--- src/rtl/washer_timer.sv ---
`timescale 1ns/1ps
// Programmable duration timer for the washing-machine controller: a prescaler
// produces a unit tick, a down-counter measures the selected duration.
module washer_timer #(
  parameter int TICK_DIV   = 50_000_000,
  parameter int SEL0_UNITS = 30,
  parameter int MED_UNITS  = 900,
  parameter int HIGH_UNITS = 1500,
  parameter int SPIN_UNITS = 300,
  parameter int CNT_W      = 12
) (
  input  logic             CLK,
  input  logic             RST,
  input  logic             TIMER_EN,
  input  logic [1:0]       TIMER_SEL,
  output logic             TIMER_DONE,
  output logic             TIMER_BUSY,
  output logic [CNT_W-1:0] REMAIN
);

  localparam int PW = $clog2(TICK_DIV);
  localparam logic [PW-1:0]    PRE_LAST = PW'(TICK_DIV - 1);
  localparam logic [PW-1:0]    PRE_ZERO = PW'(0);
  localparam logic [PW-1:0]    PRE_ONE  = PW'(1);
  localparam logic [CNT_W-1:0] CNT_ZERO = CNT_W'(0);
  localparam logic [CNT_W-1:0] CNT_ONE  = CNT_W'(1);

  // A zero duration would never expire, so it is treated as one unit.
  localparam logic [CNT_W-1:0] U_SEL0 = (SEL0_UNITS == 0) ? CNT_ONE : CNT_W'(SEL0_UNITS);
  localparam logic [CNT_W-1:0] U_MED  = (MED_UNITS  == 0) ? CNT_ONE : CNT_W'(MED_UNITS);
  localparam logic [CNT_W-1:0] U_HIGH = (HIGH_UNITS == 0) ? CNT_ONE : CNT_W'(HIGH_UNITS);
  localparam logic [CNT_W-1:0] U_SPIN = (SPIN_UNITS == 0) ? CNT_ONE : CNT_W'(SPIN_UNITS);

  typedef enum logic [1:0] {
    S_IDLE    = 2'd0,
    S_RUN     = 2'd1,
    S_EXPIRED = 2'd2
  } state_t;

  state_t           r_state;
  logic [1:0]       r_sel;
  logic [PW-1:0]    r_pre;
  logic [CNT_W-1:0] r_remain;
  logic             r_done;
  logic             r_busy;

  function automatic logic [CNT_W-1:0] units_of(input logic [1:0] sel);
    case (sel)
      2'b00:   units_of = U_SEL0;
      2'b01:   units_of = U_MED;
      2'b10:   units_of = U_HIGH;
      2'b11:   units_of = U_SPIN;
      default: units_of = U_SEL0;
    endcase
  endfunction

  // Timer FSM with prescaler, unit down-counter and registered outputs.
  always_ff @(posedge CLK or posedge RST) begin
    if (RST) begin
      r_state  <= S_IDLE;
      r_sel    <= 2'b00;
      r_pre    <= PRE_ZERO;
      r_remain <= CNT_ZERO;
      r_done   <= 1'b0;
      r_busy   <= 1'b0;
    end else begin
      case (r_state)
        S_IDLE: begin
          r_done <= 1'b0;
          r_pre  <= PRE_ZERO;
          if (TIMER_EN) begin
            r_sel    <= TIMER_SEL;
            r_remain <= units_of(TIMER_SEL);
            r_busy   <= 1'b1;
            r_state  <= S_RUN;
          end else begin
            r_remain <= CNT_ZERO;
            r_busy   <= 1'b0;
          end
        end
        S_RUN: begin
          r_done <= 1'b0;
          if (!TIMER_EN) begin
            // Abort takes priority over a coincident expiry.
            r_state  <= S_IDLE;
            r_remain <= CNT_ZERO;
            r_pre    <= PRE_ZERO;
            r_busy   <= 1'b0;
          end else if (TIMER_SEL != r_sel) begin
            r_sel    <= TIMER_SEL;
            r_remain <= units_of(TIMER_SEL);
            r_pre    <= PRE_ZERO;
          end else if (r_pre == PRE_LAST) begin
            r_pre <= PRE_ZERO;
            if (r_remain <= CNT_ONE) begin
              r_remain <= CNT_ZERO;
              r_done   <= 1'b1;
              r_busy   <= 1'b0;
              r_state  <= S_EXPIRED;
            end else begin
              r_remain <= r_remain - CNT_ONE;
            end
          end else begin
            r_pre <= r_pre + PRE_ONE;
          end
        end
        S_EXPIRED: begin
          r_done   <= 1'b0;
          r_busy   <= 1'b0;
          r_remain <= CNT_ZERO;
          r_pre    <= PRE_ZERO;
          if (!TIMER_EN) begin
            r_state <= S_IDLE;
          end else begin
            r_state <= S_EXPIRED;
          end
        end
        default: begin
          r_state  <= S_IDLE;
          r_remain <= CNT_ZERO;
          r_pre    <= PRE_ZERO;
          r_done   <= 1'b0;
          r_busy   <= 1'b0;
        end
      endcase
    end
  end

  assign TIMER_DONE = r_done;
  assign TIMER_BUSY = r_busy;
  assign REMAIN     = r_remain;

endmodule

--- config.mk ---
export PLATFORM = ihp-sg13g2
export DESIGN_NAME = washer_timer
export DESIGN_NICKNAME = d
export VERILOG_FILES = /design/src/rtl/washer_timer.sv
export SDC_FILE = /design/constraint.sdc
export NUM_CORES = 1
export LEC_CHECK = 0
export ABC_CLOCK_PERIOD_IN_PS = 1450
export BUFFER_PORTS_ARGS = -buffer_cell sg13g2_buf_2
export CELL_PAD_IN_SITES_DETAIL_PLACEMENT = 1
export CELL_PAD_IN_SITES_GLOBAL_PLACEMENT = 2
export CORE_MARGIN = 18
export CORE_UTILIZATION = 41
export CTS_BUF_LIST = sg13g2_buf_8
export CTS_CLUSTER_SIZE = 8
export DETAILED_ROUTE_END_ITERATION = 10
export HOLD_SLACK_MARGIN = 0.02
export PLACE_DENSITY = 0.86
export SLEW_MARGIN = 30
export SYNTH_ARGS = -nofsm -noshare
export SYNTH_HDL_FRONTEND = slang
export SYNTH_SLANG_ARGS = --single-unit
--- constraint.sdc ---
create_clock -name CLK -period 1.45 [get_ports CLK]
set_input_delay 0.145 -clock CLK [delete_from_list [all_inputs] [get_ports CLK]]
set_output_delay 0.145 -clock CLK [all_outputs]
set_load 0.02 [all_outputs]
--- ihp-sg13g2_excerpts/config.mk ---
# Excerpt of ihp-sg13g2/config.mk
# A value set with ?= is a default, which the design's own settings replace.
export DONT_USE_CELLS += \
sg13g2_lgcp_1 \
sg13g2_sighold \
sg13g2_slgcp_1 \
sg13g2_dfrbp_2
export CORE_MARGIN ?= 17.5
export PLACE_DENSITY ?= 0.65
export MIN_ROUTING_LAYER    ?= Metal2
export MAX_ROUTING_LAYER    ?= Metal5
--- ihp-sg13g2_excerpts/tech.lef ---
# Excerpt of ihp-sg13g2/lef/sg13g2_tech.lef
LAYER Metal2
  TYPE ROUTING ;
  DIRECTION VERTICAL ;
  PITCH 0.48 ;
  WIDTH 0.20 ;
END Metal2
LAYER Metal3
  TYPE ROUTING ;
  DIRECTION HORIZONTAL ;
  PITCH 0.42 ;
  WIDTH 0.20 ;
END Metal3
LAYER Metal4
  TYPE ROUTING ;
  DIRECTION VERTICAL ;
  PITCH 0.48 ;
  WIDTH 0.20 ;
END Metal4
LAYER Metal5
  TYPE ROUTING ;
  DIRECTION HORIZONTAL ;
  PITCH 0.42 ;
  WIDTH 0.20 ;
END Metal5
# Excerpt of ihp-sg13g2/lef/sg13g2_stdcell.lef
SITE CoreSite
  CLASS CORE ;
  SIZE 0.48 BY 3.78 ;
END CoreSite
--- ihp-sg13g2_excerpts/setRC.tcl ---
# Excerpt of ihp-sg13g2/setRC.tcl
# kohm/um and pF/um, for estimates until the routed wires are extracted.
set_layer_rc -layer Metal2 -resistance 2.53519E-03 -capacitance 1.69121E-04
set_layer_rc -layer Metal3 -resistance 1.54329E-03 -capacitance 1.82832E-04
set_layer_rc -layer Metal4 -resistance 6.31424E-04 -capacitance 1.66454E-04
set_layer_rc -layer Metal5 -resistance 6.84051E-04 -capacitance 8.57431E-05
set_wire_rc -signal -resistance 2.07259E-03 -capacitance 1.73072E-04
set_wire_rc -clock -resistance 2.48603E-03 -capacitance 1.44812E-04
--- ihp-sg13g2_excerpts/cells.lib ---
/* Parts of the Liberty data used for synthesis and timing (excerpt, values as in the source). It
   holds, for a selection of cell families, the type with the most instances after synthesis (run
   1). It also covers part of the worst setup path after layout (run 1). Delay tables are given for
   some arcs of that path, cut to the rows and columns near its slews and loads. Everything else is
   left out. */
/* ihp-sg13g2/lib/sg13g2_stdcell_typ_1p20V_25C.lib */
library (sg13g2_stdcell_typ_1p20V_25C) {
  delay_model : table_lookup;
  capacitive_load_unit (1,pf);
  leakage_power_unit : "1pW";
  time_unit : "1ns";
  voltage_unit : "1V";
  nom_temperature : 25;
  nom_voltage : 1.2;
  operating_conditions (sg13g2_stdcell_typ_1p20V_25C) {
    process : 1;
    temperature : 25;
    voltage : 1.2;
  }
  lu_table_template (TIMING_DELAY_7x7ds1) {
    variable_1 : input_net_transition;
    variable_2 : total_output_net_capacitance;
  }
  cell (sg13g2_and4_1) {
    area : 14.5152;
    pin (X) {
      direction : "output";
      function : "(A*B*C*D)";
      timing () {
        related_pin : "A";
        timing_sense : positive_unate;
        timing_type : combinational;
        cell_rise (TIMING_DELAY_7x7ds1) {
          index_1 ("0.0186, 0.0966, 0.174");
          index_2 ("0.001, 0.0234");
          values ( \
            "0.113783, 0.19665", \
            "0.14386, 0.227413", \
            "0.168425, 0.252895" \
          );
        }
      }
    }
    pin (A) {
      direction : "input";
      capacitance : 0.00236977;
      rise_capacitance : 0.0023564;
      fall_capacitance : 0.00238314;
    }
    pin (B) {
      direction : "input";
      capacitance : 0.00249579;
      rise_capacitance : 0.00253026;
      fall_capacitance : 0.00246131;
    }
    pin (C) {
      direction : "input";
      capacitance : 0.00249119;
      rise_capacitance : 0.00253497;
      fall_capacitance : 0.00244741;
    }
    pin (D) {
      direction : "input";
      capacitance : 0.00249915;
      rise_capacitance : 0.00255237;
      fall_capacitance : 0.00244592;
    }
  }
  cell (sg13g2_buf_2) {
    area : 9.072;
    pin (X) {
      direction : "output";
      function : "A";
      timing () {
        related_pin : "A";
        timing_sense : positive_unate;
        timing_type : combinational;
        cell_rise (TIMING_DELAY_7x7ds1) {
          index_1 ("0.0186, 0.0966, 0.174, 0.3294");
          index_2 ("0.001, 0.0468");
          values ( \
            "0.0560683, 0.126202", \
            "0.0935084, 0.164723", \
            "0.117733, 0.190429", \
            "0.152792, 0.229717" \
          );
        }
      }
    }
    pin (A) {
      direction : "input";
      capacitance : 0.00261926;
      rise_capacitance : 0.002663;
      fall_capacitance : 0.00257552;
    }
  }
  cell (sg13g2_dfrbpq_1) {
    area : 48.9888;
    cell_leakage_power : 510.516;
    pin (Q) {
      direction : "output";
      function : "IQ";
      timing () {
        related_pin : "CLK";
        timing_sense : non_unate;
        timing_type : rising_edge;
        cell_rise (TIMING_DELAY_7x7ds1) {
          index_1 ("0.0186, 0.0966");
          index_2 ("0.0234, 0.039, 0.0648");
          values ( \
            "0.221556, 0.264872, 0.336742", \
            "0.259702, 0.303134, 0.374646" \
          );
        }
      }
    }
    pin (CLK) {
      direction : "input";
      capacitance : 0.00276968;
      rise_capacitance : 0.00296935;
      fall_capacitance : 0.00253673;
    }
    pin (D) {
      direction : "input";
      capacitance : 0.00141962;
      rise_capacitance : 0.00140953;
      fall_capacitance : 0.00142972;
    }
    pin (RESET_B) {
      direction : "input";
      capacitance : 0.00508666;
      rise_capacitance : 0.00509659;
      fall_capacitance : 0.00507838;
    }
    ff (IQ,IQN) {
      clear : "RESET_B'";
      clocked_on : "CLK";
      next_state : "D";
    }
  }
  cell (sg13g2_nand2_1) {
    area : 7.2576;
    pin (Y) {
      direction : "output";
      function : "!(A*B)";
      timing () {
        related_pin : "A";
        timing_sense : negative_unate;
        timing_type : combinational;
        cell_rise (TIMING_DELAY_7x7ds1) {
          index_1 ("0.174, 0.3294");
          index_2 ("0.001, 0.0234");
          values ( \
            "0.0541793, 0.163308", \
            "0.0673349, 0.215685" \
          );
        }
      }
    }
    pin (A) {
      direction : "input";
      capacitance : 0.00288593;
      rise_capacitance : 0.00292764;
      fall_capacitance : 0.00284422;
    }
    pin (B) {
      direction : "input";
      capacitance : 0.00297812;
      rise_capacitance : 0.00309603;
      fall_capacitance : 0.0028602;
    }
  }
  cell (sg13g2_nand3_1) {
    area : 9.072;
    cell_leakage_power : 87.1848;
    pin (Y) {
      direction : "output";
      function : "!(A*B*C)";
    }
    pin (A) {
      direction : "input";
      capacitance : 0.00287977;
      rise_capacitance : 0.00291574;
      fall_capacitance : 0.0028438;
    }
    pin (B) {
      direction : "input";
      capacitance : 0.00300949;
      rise_capacitance : 0.00311491;
      fall_capacitance : 0.00290407;
    }
    pin (C) {
      direction : "input";
      capacitance : 0.00297917;
      rise_capacitance : 0.00310025;
      fall_capacitance : 0.00285809;
    }
  }
  cell (sg13g2_nand4_1) {
    area : 10.8864;
    pin (Y) {
      direction : "output";
      function : "!(A*B*C*D)";
      timing () {
        related_pin : "B";
        timing_sense : negative_unate;
        timing_type : combinational;
        cell_fall (TIMING_DELAY_7x7ds1) {
          index_1 ("0.0966, 0.174");
          index_2 ("0.001, 0.0234");
          values ( \
            "0.0971045, 0.281225", \
            "0.115536, 0.311595" \
          );
        }
      }
    }
    pin (A) {
      direction : "input";
      capacitance : 0.00287103;
      rise_capacitance : 0.00290247;
      fall_capacitance : 0.00283958;
    }
    pin (B) {
      direction : "input";
      capacitance : 0.00301034;
      rise_capacitance : 0.00310698;
      fall_capacitance : 0.00291369;
    }
    pin (C) {
      direction : "input";
      capacitance : 0.00302907;
      rise_capacitance : 0.00313842;
      fall_capacitance : 0.00291972;
    }
    pin (D) {
      direction : "input";
      capacitance : 0.00299934;
      rise_capacitance : 0.00312127;
      fall_capacitance : 0.00287742;
    }
  }
  cell (sg13g2_nor2_1) {
    area : 7.2576;
    cell_leakage_power : 82.9235;
    pin (Y) {
      direction : "output";
      function : "!(A+B)";
    }
    pin (A) {
      direction : "input";
      capacitance : 0.00304068;
      rise_capacitance : 0.00301218;
      fall_capacitance : 0.00306918;
    }
    pin (B) {
      direction : "input";
      capacitance : 0.00291906;
      rise_capacitance : 0.00299277;
      fall_capacitance : 0.00284534;
    }
  }
  cell (sg13g2_o21ai_1) {
    area : 9.072;
    pin (Y) {
      direction : "output";
      function : "!((A1+A2)*B1)";
      timing () {
        related_pin : "A2";
        timing_sense : negative_unate;
        timing_type : combinational;
        cell_fall (TIMING_DELAY_7x7ds1) {
          index_1 ("0.0186, 0.0966");
          index_2 ("0.001, 0.0234");
          values ( \
            "0.0393224, 0.133673", \
            "0.0625656, 0.168741" \
          );
        }
      }
    }
    pin (A1) {
      direction : "input";
      capacitance : 0.00337155;
      rise_capacitance : 0.00346418;
      fall_capacitance : 0.00327892;
    }
    pin (A2) {
      direction : "input";
      capacitance : 0.0033406;
      rise_capacitance : 0.00352754;
      fall_capacitance : 0.00315366;
    }
    pin (B1) {
      direction : "input";
      capacitance : 0.00320963;
      rise_capacitance : 0.00329962;
      fall_capacitance : 0.00311964;
    }
  }
}
# Word-level counts from Yosys, hierarchy flattened
# Index checks and enable logic that the tools add are counted.
[op_classes] eq_ne=14 bitwise_logic=0 shifts=0 reduce_logical=6 addsub=2 div=0 muxes=33 multipliers=0 order_cmp=1
[ops] cell="$mux 26" count=4
[ops] cell="$mux 12" count=5
[ops] cell="$pmux 12 s4" count=1
[ops] cell="$add 26x1->26 const B" count=1
[ops] cell="$eq 26x26->1 const B" count=1
[ops] cell="$pmux 12 s2" count=1
[ops] cell="$mux 2" count=9
[ops] cell="$le 12x1->1 const B" count=1
[ops] cell="$sub 12x1->12 const B" count=1
[ops] cell="$mux 1" count=10
[ops] cell="$ne 3x3->1 const B" count=3
[ops] cell="$reduce_and 4->1" count=2
[ops] cell="$eq 2x2->1 const B" count=3
[ops] cell="$ne 2x2->1 const B" count=3
[ops] cell="$pmux 2 s3" count=1
[ops] cell="$eq 2x1->1 const B" count=2
[ops] cell="$logic_not 2->1" count=2
[ops] cell="$ne 4x4->1 const B" count=1
[ops] cell="$pmux 2 s2" count=1
[ops] cell="$reduce_and 3->1" count=1
[ops] cell="$ne 2x2->1" count=1
[ops] cell="$pmux 1 s2" count=1
[ops] cell="$reduce_bool 2->1" count=1
[totals] wordCells=62 output_inout_bits=14 latchBits=0 mem_bits_rw=0 memories=0 ff_bits=44 mem_bits_ro=0

# Logic depth before layout (Yosys ltp)
# Gate-level depths: netlist (run 1).
[depth] word_depth=6 ltp_mapped=8 mapped_depth_nobuf=5

# Least setup slack after synthesis (run 1)
# No wires, ideal clock.
[synth_timing] path_type="reg2reg" from="register r_pre[1]" to="register r_pre[23]" stages_incl_launch_ff=6 setup_ns=0.127 period_less_slack_ns=1.357 required_ns=1.323 slack_ns=0.093 t_arrival_ns=1.230 cell_sequence="dfrbpq_1 -> nand4_1 -> nor4_2 -> nand4_1 -> or3_1 -> a21oi_1"
[synth_between] elab_chain_len=5 elab_cells_between_ends=6 cone_classes="add/sub: 1; eq/ne: 1; mux: 4"
[synth_lines] element="from (decl)" line="42" rtl="logic [PW-1:0] r_pre;"
[synth_lines] element="from (signal assigned)" line="104" rtl="r_pre <= r_pre + PRE_ONE;"
[synth_lines] element="$add 26x1->26 / $eq 26x26->1 (equally long branches)" line="104, 93"
[synth_lines] element="$mux 26 (*)" line="93" rtl="end else if (r_pre == PRE_LAST) begin"
[synth_lines] element="$mux 26 (*)" line="89" rtl="end else if (TIMER_SEL != r_sel) begin"
[synth_lines] element="$mux 26 (*)" line="83" rtl="if (!TIMER_EN) begin"
[synth_lines] element="$mux 26 (*)" line="67" rtl="case (r_state)"
# Mark *: on every way between the ends. The rest lies on a longest branch, timed or not.
# A chain may end at the register's enable or synchronous reset.

# Worst setup path in the final report (run 1)
[layout_timing] from="register r_pre[0]" to="register r_remain[0], in the netlist REMAIN[0]"
[layout_between] elab_chain_len=2
[layout_lines] element="$eq 26x26->1" line="93"
[layout_lines] element="$ne 4x4->1 (no line)"
[layout_lines] element="to (signal assigned)" line="73" rtl="r_remain <= units_of(TIMER_SEL);"
[layout_lines] element="to (signal assigned)" line="91" rtl="r_remain <= units_of(TIMER_SEL);"
[layout_lines] element="to (signal assigned)" line="101" rtl="r_remain <= r_remain - CNT_ONE;"
[layout_lines] element="to (decl)" line="43" rtl="logic [CNT_W-1:0] r_remain;"
# No other way between the ends.

# Cells and area after synthesis (run 1), for the excerpt's cell types
[synth_cell_usage] cell_type="dfrbpq_1" count=44 total_area_um2=2155.5
[synth_cell_usage] cell_type="nand3_1" count=29 total_area_um2=263.1
[synth_cell_usage] cell_type="nor2_1" count=26 total_area_um2=188.7
[synth_cell_usage] cell_type="o21ai_1" count=16 total_area_um2=145.2
[synth_cell_usage] cell_type="nand4_1" count=15 total_area_um2=163.3
[synth_cell_usage] cell_type="nand2_1" count=15 total_area_um2=108.9
[synth_cell_usage] cell_type="and4_1" count=6 total_area_um2=87.1
[synth_cell_usage] cell_type="buf_2" count=2 total_area_um2=18.1
[synth_cell_usage] cell_type="types not in the excerpt (19)" count=120 total_area_um2=1333.2
[synth_cell_usage] cell_type="all cells" count=273 total_area_um2=4463.0

# Slew, load and delay along the final worst setup path (run 1)
# Loads are pin plus wire capacitance. Wire resistance can move a delay away from a plain table lookup.
[layout_launch] path_type="reg2reg" launch_clock_arrival_ns=0.1744
[layout_path_arcs] cell_type="dfrbpq_1" arc="CLK->Q" edges="rise->rise" wire_delay_in_ns=0.0000 in_slew_ns=0.0288 load_cap_pF=0.0259 arc_delay_ns=0.2334
[layout_path_arcs] cell_type="and4_1" arc="A->X" edges="rise->rise" wire_delay_in_ns=0.0003 in_slew_ns=0.1111 load_cap_pF=0.0099 arc_delay_ns=0.1815
[layout_path_arcs] cell_type="and4_1" arc="D->X" edges="rise->rise" wire_delay_in_ns=0.0001 in_slew_ns=0.0638 load_cap_pF=0.0262 arc_delay_ns=0.2471
[layout_path_arcs] cell_type="nand4_1" arc="B->Y" edges="rise->fall" wire_delay_in_ns=0.0002 in_slew_ns=0.1241 load_cap_pF=0.0124 arc_delay_ns=0.1993
[layout_path_arcs] cell_type="nand2_1" arc="A->Y" edges="fall->rise" wire_delay_in_ns=0.0001 in_slew_ns=0.1858 load_cap_pF=0.0180 arc_delay_ns=0.1402
[layout_path_arcs] cell_type="buf_2" arc="A->X" edges="rise->rise" wire_delay_in_ns=0.0002 in_slew_ns=0.1162 load_cap_pF=0.0362 arc_delay_ns=0.1544
[layout_path_arcs] cell_type="o21ai_1" arc="A2->Y" edges="rise->fall" wire_delay_in_ns=0.0003 in_slew_ns=0.0840 load_cap_pF=0.0032 arc_delay_ns=0.0693
[layout_capture] t_arrival_ns=1.4009 required_ns=1.5047 slack_ns=0.1038

==> metrics.txt, run 1 <==
total number of vias 2134; dominant cells by area after synthesis dfrbpq_1 48%, nand3_1 5.9%, xor2_1 4.9%; Inserted Clock Buffers 9; power share of the combinational group 0.091; Metal2 wire length 4.75 mm; average wire per standard cell 25.8 um; Starting Density 0.422; sw frac 0.185; Slowest cell on crit path and4_1; Slew HR 0.902; Avg Synthesized Cell Area 16.3 sq um; Psw 514 uW; crit path from r_pre[0]; first-pass GRT wire length 14.0 mm; later-pin clock latency in the skew report 0.18 ns; CP bufs+invs 1; GP Congestion 0.447; Clk pwr share 0.288; Reg clk slew, reported paths 0.03 ns; max-cap viol count 0; Flop pwr share 0.621; # Taps 0; drt drc 0; CP top delay family simple AND/OR/NAND/NOR gates; CP Cell Sequence and4_1, and4_1, nand4_1, nand2_1, buf_2, o21ai_1; Metal3 Routed Length 3.76 mm; CTS tree done; post-synth top area share 0.483; Worst Skew 0.00275 ns; clk sinks 44; Cells after Synth 273; Syn. warnings 1; largest net degree at the start of global routing 9; Int Power 2.26 mW; largest area contributor in the netlist dfrbpq_1; leakage 329 nW; Tcrit/Tclk final 0.928; Vert. Die Dim 140 um; RR Startpoint r_pre[0]; initial antenna violation count 0; Global Route Usage Sum 0.0633; core area 10600 sq um; sequential fraction of the synthesis area 0.483; vias in the first global route 2300; max-fanout violation count 0; Top Layer Used Metal4; IO Count 19; antenna viol nets, final 0; Setup-failing EPs final 0; die area 19700 sq um; Setup crit end kind flop; RSZ-0062 raised after global routing true; Worst Path Required 1.50 ns; crit-path max FO 7; FMAX 743 MHz; #FFs+latches synth 44; hold_sp TIMER_EN; H-tree depth 3; fin cells 333; share of cells above drive strength 1 0.114; Die Wd 140 um; Worst VDD drop 0.0195 V; Final Hold Viols 0; Site Rows 27; CP max stage delay 0.25 ns; type of the most critical hold path in -> reg; hold_buf cts 0; Metal4 wire len 96 um; post-synth cell types 27; Worst Hold Margin 0.209 ns; Layout area overhead 15.1%; PwrDens 540 nW/um^2; clk buf depth 2; drt initial violations 128; outcome completed; diode count 0; Vias per Instance 6.41; Placed Cells 319; total congestion overflow 0; Detailed Place HPWL 6.45 mm; most used cell, CP and4_1; Arr. time, crit path 1.40 ns; Critical Path Start Type flop; number of port buffers 18; Net Count, Synth 278; synthesized cell area 4460 sq um; Worst Max-Slew Pin Slew 0.246 ns; Routed WL 8.60 mm; CP Class reg -> reg; minimum clock period 1.35 ns; Pre-antenna DRT Iters 4; clk root buf buf_8; Final #Nets 336; fin. max-slew vios 0
[registers in the layout (all words and copies together) (netlist names)]
signal      flops
r_state         2
TIMER_DONE      1
r_pre          26
TIMER_BUSY      1
REMAIN         12
r_sel           2
[cell type report]
| type | instances | area, sq um |
|---|---|---|
| fill | 742 | 5450 |
| sequential | 44 | 2160 |
| multi-input combinational | 205 | 2150 |
| timing repair buffer | 63 | 552 |
| clock buffer | 9 | 212 |
| inverter | 8 | 43.5 |
| clock inverter | 4 | 21.8 |
[cell usage after synthesis]
| cell | instances |
|---|---|
| a21o_1 | 11 |
| a21oi_1 | 5 |
| a22oi_1 | 10 |
| and2_1 | 3 |
| and3_1 | 1 |
| and4_1 | 6 |
| buf_1 | 14 |
| buf_2 | 2 |
| dfrbpq_1 | 44 |
| inv_1 | 8 |
| mux2_1 | 1 |
| nand2_1 | 15 |
| nand2b_1 | 6 |
| nand3_1 | 29 |
| nand3b_1 | 6 |
| nand4_1 | 15 |
| nor2_1 | 26 |
| nor2b_1 | 2 |
| nor3_1 | 7 |
| nor4_1 | 7 |
| nor4_2 | 1 |
| o21ai_1 | 16 |
| or2_1 | 3 |
| or3_1 | 5 |
| or4_1 | 5 |
| xnor2_1 | 10 |
| xor2_1 | 15 |
[stage by stage]
| stage | setup slack (ns) | TNS, ns | power (mW) | util | instance area (sq um) |
|---|---|---|---|---|---|
| global placement | 0.0675 | 0 | 1.99 | 0.461 | 4870 |
| global route | -0.0250 | -0.0327 | 2.87 | 0.485 | 5140 |
| detailed placement | 0.0488 | 0 | 1.99 | 0.461 | 4870 |
| floorplan | 0.0935 | 0 | 1.89 | - | 4460 |
| CTS | 0.0268 | 0 | 2.79 | 0.483 | 5110 |
| finish | 0.104 | 0 | 2.77 | 0.485 | 5140 |
[routing by layer]
| metal | track usage | vias up |
|---|---|---|
| Metal4 | 0 | 0 |
| Metal2 | 0.164 | 979 |
| Metal3 | 0.0971 | 22 |
| Metal1 | - | 1133 |
| Metal5 | 0 | - |
[final timing paths]
kind                       cells after the start  slack [ns]    endpoint
min in group asynchronous                      2        0.37    r_sel[0]
setup reg to reg                               6        0.10   REMAIN[0]
hold / removal                                 3        0.21  r_state[1]
setup / recovery                               6        0.10   REMAIN[0]
max in group asynchronous                      3        0.77   REMAIN[0]
hold reg to reg                                2        0.29  REMAIN[11]
[power by group through the flow]
stage / Combinational, mW / Sequential [mW] / Clock [mW]
finish: 0.253 / 1.72 / 0.798
global route: 0.281 / 1.73 / 0.866
CTS: 0.255 / 1.72 / 0.814
detailed placement: 0.253 / 1.74 / 0
global placement: 0.251 / 1.74 / 0
floorplan: 0.147 / 1.75 / 0
[placed cells by master, fill, tap and decap left out, types with 11 or more instances in the layout]
cell,count
xor2_1,15
inv_1,12
nor2_1,26
dfrbpq_1,44
nand3_1,29
nand2_1,15
buf_1,36
o21ai_1,16
buf_2,22
a21o_1,11
nand4_1,15
buf_8,11
[worst min-delay path, cell delays in order]
cell and delay, ns:
buf_2 0.06, and2_1 0.07, a21o_1 0.07
[cell families after synthesis]
family | Yosys count | synth area share
AOI/OAI and AO/OA | 42 | 0.0983
DFF | 44 | 0.483
muxes | 1 | 0.00407
buffers and inverters | 24 | 0.0366
and+or+nand+nor | 137 | 0.297
xor gates and xnor gates | 25 | 0.0813
[what timing repair did]
| action | 4_1_cts | 5_1_grt |
|---|---|---|
| endpoints found under the hold margin | 0 | 0 |
| endpoints found under the setup margin | 0 | 15 |
| resized for setup | 0 | 3 |
| setup buffers | 0 | 1 |
Note: power is estimated with default switching activity, not from simulation.
==> inputs of run 2 (changes only) <==
--- a/config.mk
+++ b/config.mk
@@ -5,7 +5,7 @@
 export SDC_FILE = /design/constraint.sdc
 export NUM_CORES = 1
 export LEC_CHECK = 0
-export ABC_CLOCK_PERIOD_IN_PS = 1450
+export ABC_CLOCK_PERIOD_IN_PS = 1400
 export BUFFER_PORTS_ARGS = -buffer_cell sg13g2_buf_2
 export CELL_PAD_IN_SITES_DETAIL_PLACEMENT = 1
 export CELL_PAD_IN_SITES_GLOBAL_PLACEMENT = 2
@@ -15,8 +15,8 @@
 export CTS_CLUSTER_SIZE = 8
 export DETAILED_ROUTE_END_ITERATION = 10
 export HOLD_SLACK_MARGIN = 0.02
+export MAX_ROUTING_LAYER = Metal4
 export PLACE_DENSITY = 0.86
-export SLEW_MARGIN = 30
 export SYNTH_ARGS = -nofsm -noshare
 export SYNTH_HDL_FRONTEND = slang
 export SYNTH_SLANG_ARGS = --single-unit
==> constraint.sdc (replaced) <==
create_clock -name CLK -period 1.4 [get_ports CLK]
set_input_delay 0.14 -clock CLK [delete_from_list [all_inputs] [get_ports CLK]]
set_output_delay 0.14 -clock CLK [all_outputs]
set_load 0.02 [all_outputs]
==> run 2 against run 1 <==
Compared with the run above:
- sequential power increased by 3%
- wire length increased by 0.73%
- via count grew 1.0%
- clock skew grew 0.0012 ns
- sequential share of layout area about the same
- final cell count unchanged
- combinational power rose by 5%
- clock-buffer cell count unchanged
- worst hold slack better by 0.0025 ns
- critical endpoint is now r_pre[18]
- largest power group unchanged
- highest routed layer unchanged
==> metrics.txt, run 2 (synthesis gave the netlist of run 1 again) <==
# Taps 0 (unchanged); Final Hold Viols 0 (unchanged); largest net degree at the start of global routing 9 (unchanged); outcome completed; Reg clk slew, reported paths 0.03 ns (about the same); die area 19700 sq um (unchanged); hold_buf cts 0 (unchanged); Vert. Die Dim 140 um (unchanged); Detailed Place HPWL 6.45 mm (about the same); Tcrit/Tclk final 0.931 (+0.00269); FMAX 767 MHz (+3.3%); vias in the first global route 2278 (-0.96%); max-cap viol count 0 (unchanged); clk sinks 44 (unchanged); Setup crit end kind flop; antenna viol nets, final 0 (unchanged); Reg with most FFs r_pre; fin. max-slew vios 0 (unchanged); leakage 332 nW (+0.64%); clk buf depth 2 (unchanged); Arr. time, crit path 1.35 ns (-0.05 ns); CTS tree done; max-fanout violation count 0 (unchanged); total number of vias 2156 (+1.0%); fin cells 333 (unchanged); Final #Nets 336 (unchanged); Global Route Usage Sum 0.0869 (+0.0236); Critical Path Start Type flop; total congestion overflow 0 (unchanged); crit-path max FO 7 (unchanged); core area 10600 sq um (unchanged); Setup-failing EPs final 0 (unchanged); initial antenna violation count 0 (unchanged); Worst Path Required 1.44 ns (-0.06 ns); commonest non-fill, non-tap cell in the layout dfrbpq_1; number of port buffers 18 (unchanged); H-tree depth 3 (unchanged); PwrDens 557 nW/um^2 (+3.1%); IO Count 19 (unchanged); clk root buf buf_8; share of cells above drive strength 1 0.138 (+0.0240); CP Class reg -> reg; most frequent cells in the layout 43 x dfrbpq_1, 31 x buf_1, 29 x nand3_1; Metal3 Routed Length 3.70 mm (-1.5%); diode count 0 (unchanged); Worst Skew 0.00399 ns (+0.00124 ns); Placed Cells 317 (-0.63%); Pre-antenna DRT Iters 4 (unchanged); GP Congestion 0.548 (+23%); Layout area overhead 15.2%; Final Util 0.486 (+0.000515); TNS Setup 0 ns (unchanged); Routed WL 8.66 mm (+0.73%); Vias per Instance 6.47 (+1.0%); type of the most critical hold path in -> reg; drt drc 0 (unchanged); Design Power 2.86 mW (+3.2%); drt initial violations 132 (+3.1%); Slew HR 0.907 (+0.00566); Die Wd 140 um (unchanged); Worst VDD drop 0.0105 V (-46%); Inserted Clock Buffers 9 (unchanged); Starting Density 0.422 (unchanged); max FFs per register 26 (unchanged); Metal2 wire length 4.90 mm (+3.3%); average wire per standard cell 26.0 um (+0.73%); Site Rows 27 (unchanged); R2R setup slack 0.1 ns (about the same); later-pin clock latency in the skew report 0.17 ns (about the same); first-pass GRT wire length 14.0 mm (+0.21%); minimum clock period 1.30 ns (-0.0427 ns); Worst Max-Slew Pin Slew 0.232 ns (-0.0142 ns); Metal4 wire len 60 um (-38%)
run 2: worst max-delay path, cell delays in order, from the launching register on:
cell and delay (ns):
dfrbpq_1 0.22, nand4_1 0.14, buf_2 0.13, nor4_2 0.17, buf_2 0.17, nand4_1 0.15, xor2_1 0.13, nor2_1 0.08
run 2: layer usage:
layer | vias to the layer above | part of all wire | GRT usage
Metal5 | - | 0 | -
Metal4 | 0 | 0.0069 | 0
Metal1 | 1139 | - | -
Metal3 | 17 | 0.43 | 0.0941
Metal2 | 1000 | 0.57 | 0.164
run 2: metrics by stage:
step / worst slack, ns / hold slack, ns / area [sq um]
after floorplan: 0.0435 / 0.262 / 4460
after global placement: 0.0398 / 0.279 / 4850
after detailed placement: -0.0174 / 0.287 / 4850
after CTS: 0.00128 / 0.198 / 5100
after global routing: -0.0162 / 0.202 / 5140
final: 0.0964 / 0.211 / 5140
run 2: area by class of cell:
type                       instances  area [sq um]
fill                             748          5440
multi-input combinational        205          2160
sequential                        44          2160
timing repair buffer              63           546
clock buffer                       9           212
inverter                           8          43.5
clock inverter                     4          21.8
run 2: worst paths after layout:
| path | from | endpoint | cells after the start |
|---|---|---|---|
| worst min register to register | REMAIN[11] | REMAIN[11] | 2 |
| worst max register to register | r_pre[2] | r_pre[18] | 7 |
| min in group asynchronous | RST | r_pre[0] | 2 |
| worst max-delay path | r_pre[2] | r_pre[18] | 7 |
| worst min-delay path | TIMER_EN | r_state[1] | 3 |
| max in group asynchronous | RST | REMAIN[0] | 4 |
run 2: what timing repair did:
action                                  in CTS  in global routing
resized for setup                            2                  6
endpoints found under the setup margin       2                 21
setup buffers                                0                  3
pin swaps                                    0                  7
gates cloned                                 0                  0
endpoints found under the hold margin        0                  0
run 2: power by group:
part           switching, mW  internal (mW)
sequential            0.0339           1.75
combinational          0.156          0.109
clock                  0.331          0.481
